`config.mk`:
```
export PLATFORM = asap7
export DESIGN_NAME = sram_puf_eval_flat
export DESIGN_NICKNAME = d
export VERILOG_FILES = /design/src/rtl/sram_puf_eval_if.sv /design/src/rtl/sram_puf_eval.sv /design/src/flat_wrapper.sv
export SDC_FILE = /design/constraint.sdc
export NUM_CORES = 1
export LEC_CHECK = 0
export ABC_AREA = 1
export BUFFER_PORTS_ARGS = -buffer_cell BUFx2_ASAP7_75t_R
export CAP_MARGIN = 30
export CORE_MARGIN = 2
export CORE_UTILIZATION = 50
export CORNER = BC
export CTS_CLUSTER_SIZE = 40
export DETAILED_ROUTE_END_ITERATION = 12
export GPL_TIMING_DRIVEN = 1
export PLACE_DENSITY_LB_ADDON = 0.08
export SYNTH_ARGS = -nofsm -noshare
export SYNTH_HDL_FRONTEND = slang
export SYNTH_SLANG_ARGS = --single-unit
```
`constraint.sdc`:
```
# times in ps, capacitances in fF
create_clock -name uprocessor_clk -period 922 [get_ports uprocessor_clk]
set_input_delay 184.4 -clock uprocessor_clk [delete_from_list [all_inputs] [get_ports uprocessor_clk]]
set_output_delay 184.4 -clock uprocessor_clk [all_outputs]
set_load 1 [all_outputs]
```
`src/rtl/sram_puf_eval_if.sv`:
```
// Read-port, start/status and result bundle between the PUF evaluation stage
// and its surroundings (capture RAM, golden ROM, debug/reporting logic).
interface sram_puf_eval_if #(
  parameter int ADDR_W = 6
);
  logic              start;
  logic [ADDR_W-1:0] rd_addr;
  logic [7:0]        puf_rdata;
  logic [7:0]        gold_rdata;
  logic              busy;
  logic              done;
  logic [9:0]        hw;
  logic [9:0]        hd;
  logic              match;

  modport master (
    output start, puf_rdata, gold_rdata,
    input  rd_addr, busy, done, hw, hd, match
  );

  modport slave (
    input  start, puf_rdata, gold_rdata,
    output rd_addr, busy, done, hw, hd, match
  );
endinterface

```
`src/rtl/sram_puf_eval.sv`:
```
// SRAM PUF frame evaluation: streams the captured frame and the golden
// fingerprint, reporting Hamming weight, Hamming distance and a match flag.
//
// state   | meaning
// --------+---------------------------------------------------------------
// S_IDLE  | waiting for start; results hold the last evaluation
// S_READ  | issuing addresses 0..NBYTES-1, accumulating returned bytes
// S_DRAIN | address held at NBYTES-1 until the read pipeline is empty
// S_DONE  | results valid, done pulses for this single cycle
module sram_puf_eval #(
  parameter int NBYTES       = 64,
  parameter int ADDR_W       = 6,
  parameter int HD_THRESHOLD = 51
) (
  input logic            uprocessor_clk,
  input logic            rst,
  sram_puf_eval_if.slave bus
);

  typedef enum logic [1:0] {
    S_IDLE,
    S_READ,
    S_DRAIN,
    S_DONE
  } state_t;

  state_t            state;
  state_t            state_nxt;
  logic [ADDR_W-1:0] rd_addr;
  logic              rd_valid;
  logic [9:0]        acc_hw;
  logic [9:0]        acc_hd;
  logic [9:0]        hw_q;
  logic [9:0]        hd_q;
  logic              match_q;
  logic              last_addr;

  function automatic logic [3:0] popcount8(input logic [7:0] v);
    logic [3:0] cnt;
    cnt = 4'd0;
    for (int i = 0; i < 8; i++) begin
      cnt = cnt + {3'b000, v[i]};
    end
    return cnt;
  endfunction

  assign last_addr = (rd_addr == ADDR_W'(NBYTES - 1));

  always_ff @(posedge uprocessor_clk or posedge rst) begin
    if (rst) begin
      state <= S_IDLE;
    end else begin
      state <= state_nxt;
    end
  end

  always_comb begin
    state_nxt = state;
    case (state)
      S_IDLE:  if (bus.start) state_nxt = S_READ;
      S_READ:  if (last_addr) state_nxt = S_DRAIN;
      // Leave only once the byte for the final address has been accumulated.
      S_DRAIN: if (!rd_valid) state_nxt = S_DONE;
      S_DONE:  state_nxt = S_IDLE;
      default: state_nxt = S_IDLE;
    endcase
  end

  always_ff @(posedge uprocessor_clk or posedge rst) begin
    if (rst) begin
      rd_addr  <= '0;
      rd_valid <= 1'b0;
      acc_hw   <= '0;
      acc_hd   <= '0;
      hw_q     <= '0;
      hd_q     <= '0;
      match_q  <= 1'b0;
    end else begin
      rd_valid <= (state == S_READ);
      case (state)
        S_IDLE: begin
          if (bus.start) begin
            rd_addr <= '0;
            acc_hw  <= '0;
            acc_hd  <= '0;
          end
        end
        S_READ: begin
          if (!last_addr) rd_addr <= rd_addr + ADDR_W'(1);
        end
        S_DRAIN: begin
          if (!rd_valid) begin
            hw_q    <= acc_hw;
            hd_q    <= acc_hd;
            match_q <= (acc_hd <= 10'(HD_THRESHOLD));
          end
        end
        default: ;
      endcase
      // rd_valid is only ever set in the cycles following READ, never in IDLE.
      if (rd_valid) begin
        acc_hw <= acc_hw + {6'd0, popcount8(bus.puf_rdata)};
        acc_hd <= acc_hd + {6'd0, popcount8(bus.puf_rdata ^ bus.gold_rdata)};
      end
    end
  end

  assign bus.rd_addr = rd_addr;
  assign bus.busy    = (state != S_IDLE);
  assign bus.done    = (state == S_DONE);
  assign bus.hw      = hw_q;
  assign bus.hd      = hd_q;
  assign bus.match   = match_q;

endmodule
```
`src/flat_wrapper.sv`:
```
// flat-port wrapper written by rule: the top's interface ports become plain ports
module sram_puf_eval_flat 
#(
  parameter int NBYTES       = 64,
  parameter int ADDR_W       = 6,
  parameter int HD_THRESHOLD = 51
)
  (uprocessor_clk, rst, bus_start, bus_puf_rdata, bus_gold_rdata, bus_rd_addr, bus_busy, bus_done, bus_hw, bus_hd, bus_match);
  sram_puf_eval_if #(.ADDR_W(ADDR_W)) bus_i ();
  input logic uprocessor_clk;
  input logic rst;
  input wire logic [$bits(bus_i.start)-1:0] bus_start;
  input wire logic [$bits(bus_i.puf_rdata)-1:0] bus_puf_rdata;
  input wire logic [$bits(bus_i.gold_rdata)-1:0] bus_gold_rdata;
  output wire logic [$bits(bus_i.rd_addr)-1:0] bus_rd_addr;
  output wire logic [$bits(bus_i.busy)-1:0] bus_busy;
  output wire logic [$bits(bus_i.done)-1:0] bus_done;
  output wire logic [$bits(bus_i.hw)-1:0] bus_hw;
  output wire logic [$bits(bus_i.hd)-1:0] bus_hd;
  output wire logic [$bits(bus_i.match)-1:0] bus_match;
  assign bus_i.start = bus_start;
  assign bus_i.puf_rdata = bus_puf_rdata;
  assign bus_i.gold_rdata = bus_gold_rdata;
  assign bus_rd_addr = bus_i.rd_addr;
  assign bus_busy = bus_i.busy;
  assign bus_done = bus_i.done;
  assign bus_hw = bus_i.hw;
  assign bus_hd = bus_i.hd;
  assign bus_match = bus_i.match;
  sram_puf_eval #(.NBYTES(NBYTES), .ADDR_W(ADDR_W), .HD_THRESHOLD(HD_THRESHOLD)) u_core (.uprocessor_clk(uprocessor_clk), .rst(rst), .bus(bus_i));
endmodule
```
==> flow_summary.ini <==
[place]
hpwl_um = 614
port_buffers = 47
dp_slack_ps = 329
gp_congestion = 0.543

[sta]
setup_viol = 0
setup_slack_ps = 374
hold_viol = 0
fin_crit_sh = 0.594
worst-slew-pin-transition_ps = 121
layout_min_cycle_time_ps = 548
maxSlewViolCount = 0
fin_tns_setup_ps = 0
max-slew-margin-rel = 0.621
rsz0062_at_grt = no
fin_skew_ps = 5.31
fmax_ghz = 1.83

[critical_path]
crit_arrival_ps = 577
path_max_fanout = 5
start_kind = input port
worstSetupStartpoint = bus_puf_rdata[1]
required_ps = 951
end_kind = flip-flop
worstRegToRegCells = 4
r2r-start = u_core.rd_valid
worstSetupPathType = input port to flip-flop

[route]
via_per_inst = 5.86
ant_nets = 0
drc = 0
wirelength_um = 748
drt-initial-drc-count = 77
first_pass_iters = 2
wl_per_cell_um = 1.49
via_count = 2942

[clocking]
clock_sinks = 50
ctsHoldBuffers = 0
cts_buffer_depth = 2
clk_pin_slew_ps = 32
tritoncts = done
root_buffer = BUFx2
cts_made_buffers = 5
htree_levels = 2
cts_setup_buffers = 0
cts_resized = 0
insertion_delay_ps = 44

[cells_and_area]
num_antenna_cells = 0
fill_cells = 505
area_delta_synth_final_pct = 18.2
multi_input_area_um2 = 22.0
nets = 463
seq_area_um2 = 19.0
layout-drive-gt1-share = 0.251

[global_route]
grt_use_total = 0.0528
grt_max_degree = 51
grt_pass1_vias = 2765
grt_pass1_wl_um = 1290
grt_remaining_overflow = 0

[power]
cellPowerDensity_mw_per_mm2 = 7260
leakagePower_nw = 25.9
vdd_ir_drop_max_v = 0.00168

[logic_synthesis]
synth.avg_cell_area_um2 = 0.135
synth_ff_type = DFFASRHQNx1
ys_seq_area_frac = 0.420
ys_warn_count = 1
yosysTopAreaCell = DFFASRHQNx1
synth_top_area_frac = 0.420
synth_most_common_cell = INVx1
async_reset_ff_frac = 1.00
syn_inst = 334
yosys-top-cells-area = DFFASRHQNx1 (42%), NOR2x1 (8.5%), INVx1 (7.4%)
ys_ff_latch = 50
synth_cell_types = 32
synth_common_cells = INVx1 (76), DFFASRHQNx1 (50), NOR2x1 (44)
synth_area_um2 = 45.1

[run_status]
status = completed

[job]
maxCapViolations = 0

[floorplanning]
core_um2 = 86.3
initial_core_util = 0.523
die_h_um = 13.5
die_w_um = 13.5
pin_count = 48
rows = 34
die-area_um2 = 182

[worst_hold_path]
hold_start = u_core.acc_hw[6]
whs_path_depth = 1
timing.hold.worst.class = flip-flop to flip-flop
## path summary, 6_finish.rpt
kind,to,slack (ps)
hold / removal,u_core.acc_hw[6],47
setup / recovery,u_core.acc_hw[9],374
min in group asynchronous,u_core.bus.rd_addr[2],164
hold reg to reg,u_core.acc_hw[6],47
max in group asynchronous,u_core.acc_hd[6],718
setup reg to reg,u_core.bus.hw[5],678
## final cells by class
type,instances,share of cell area
Multi-Input combinational cell,197,0.413
Sequential cell,50,0.356
Timing Repair Buffer,49,0.0709
Inverter,80,0.0673
Tie cell,50,0.0410
Tap cell,68,0.0372
Clock buffer,6,0.0112
Clock inverter,2,0.00328
## logic make-up (layout without fill, tap and decap cells)
kind of cell | Yosys count | after routing | synth area share
AOI/OAI and AO/OA | 75 | 75 | 0.174
buffers and inverters | 86 | 137 | 0.0902
and+or+nand+nor | 96 | 96 | 0.211
xor gates and xnor gates | 15 | 15 | 0.0533
DFF | 50 | 50 | 0.420
adders and majority gates | 11 | 11 | 0.0498
other | 1 | 50 | 0.000970
## sequential cells by signal (all words and copies together), names as in the netlist
signal	count
u_core.acc_hw	10
u_core.bus.rd_addr	6
u_core.rd_valid	1
u_core.bus.hw	10
u_core.bus.match	1
u_core.state	2
u_core.acc_hd	10
u_core.bus.hd	10
## placed cells by master, fill, tap and decap left out, drive strengths merged
| cell type | instances |
|---|---|
| XNOR2 | 3 |
| OAI21 | 9 |
| NAND2 | 18 |
| AND2 | 9 |
| NOR2 | 49 |
| AND5 | 1 |
| INV | 82 |
| AND3 | 8 |
| AO22 | 6 |
| BUF | 55 |
| OA211 | 1 |
| AO32 | 4 |
| AOI22 | 1 |
| AO21 | 31 |
| OR3 | 1 |
| XOR2 | 12 |
| DFFASRHQN | 50 |
| NAND3 | 6 |
| OA21 | 8 |
| AND4 | 2 |
| AOI21 | 15 |
| TIEHI | 50 |
| FA | 11 |
| OR2 | 2 |
## metrics by stage
stage | hold slack [ps] | instance area, µm² | util | std cells | power (W)
2_1_floorplan | 44.0 | 47.2 | - | 383 | 0.000309
3_5_place_dp | 46.7 | 52.5 | 0.609 | 494 | 0.000346
5_1_grt | 47.8 | 53.3 | 0.618 | 502 | 0.000406
3_3_place_gp | 45.3 | 52.3 | 0.606 | 493 | 0.000342
6_report | 47.3 | 53.3 | 0.618 | 502 | 0.000387
4_1_cts | 47.1 | 53.3 | 0.618 | 502 | 0.000390
## routing by layer
metal | wire length [µm] | global-route usage
M6 | 0 | 0
M5 | 24 | 0.0143
M7 | 0 | 0
M3 | 361 | 0.101
M2 | 294 | 0.121
M4 | 67 | 0.0216
## critical path, stage by stage
cell and delay (ps):
BUFx2 17, XOR2x2 29, FAx1 29, INVx1 13, FAx1 41, INVx1 12
FAx1 28, FAx1 57, FAx1 34, INVx1 17, AO21x1 18, AO21x2 20
NAND2x2 14, INVx4 8, NAND2x2 11, NOR2x2 12, AND2x4 21, OAI21x1 10
## power breakdown
part / internal (W) / total, W / switching [W]
Sequential: 0.000106 / 0.000130 / 0.0000246
Combinational: 0.0000945 / 0.000212 / 0.000118
Clock: 0.0000166 / 0.0000443 / 0.0000278
Total: 0.000217 / 0.000387 / 0.000170
(Power assumes the default switching activity.)
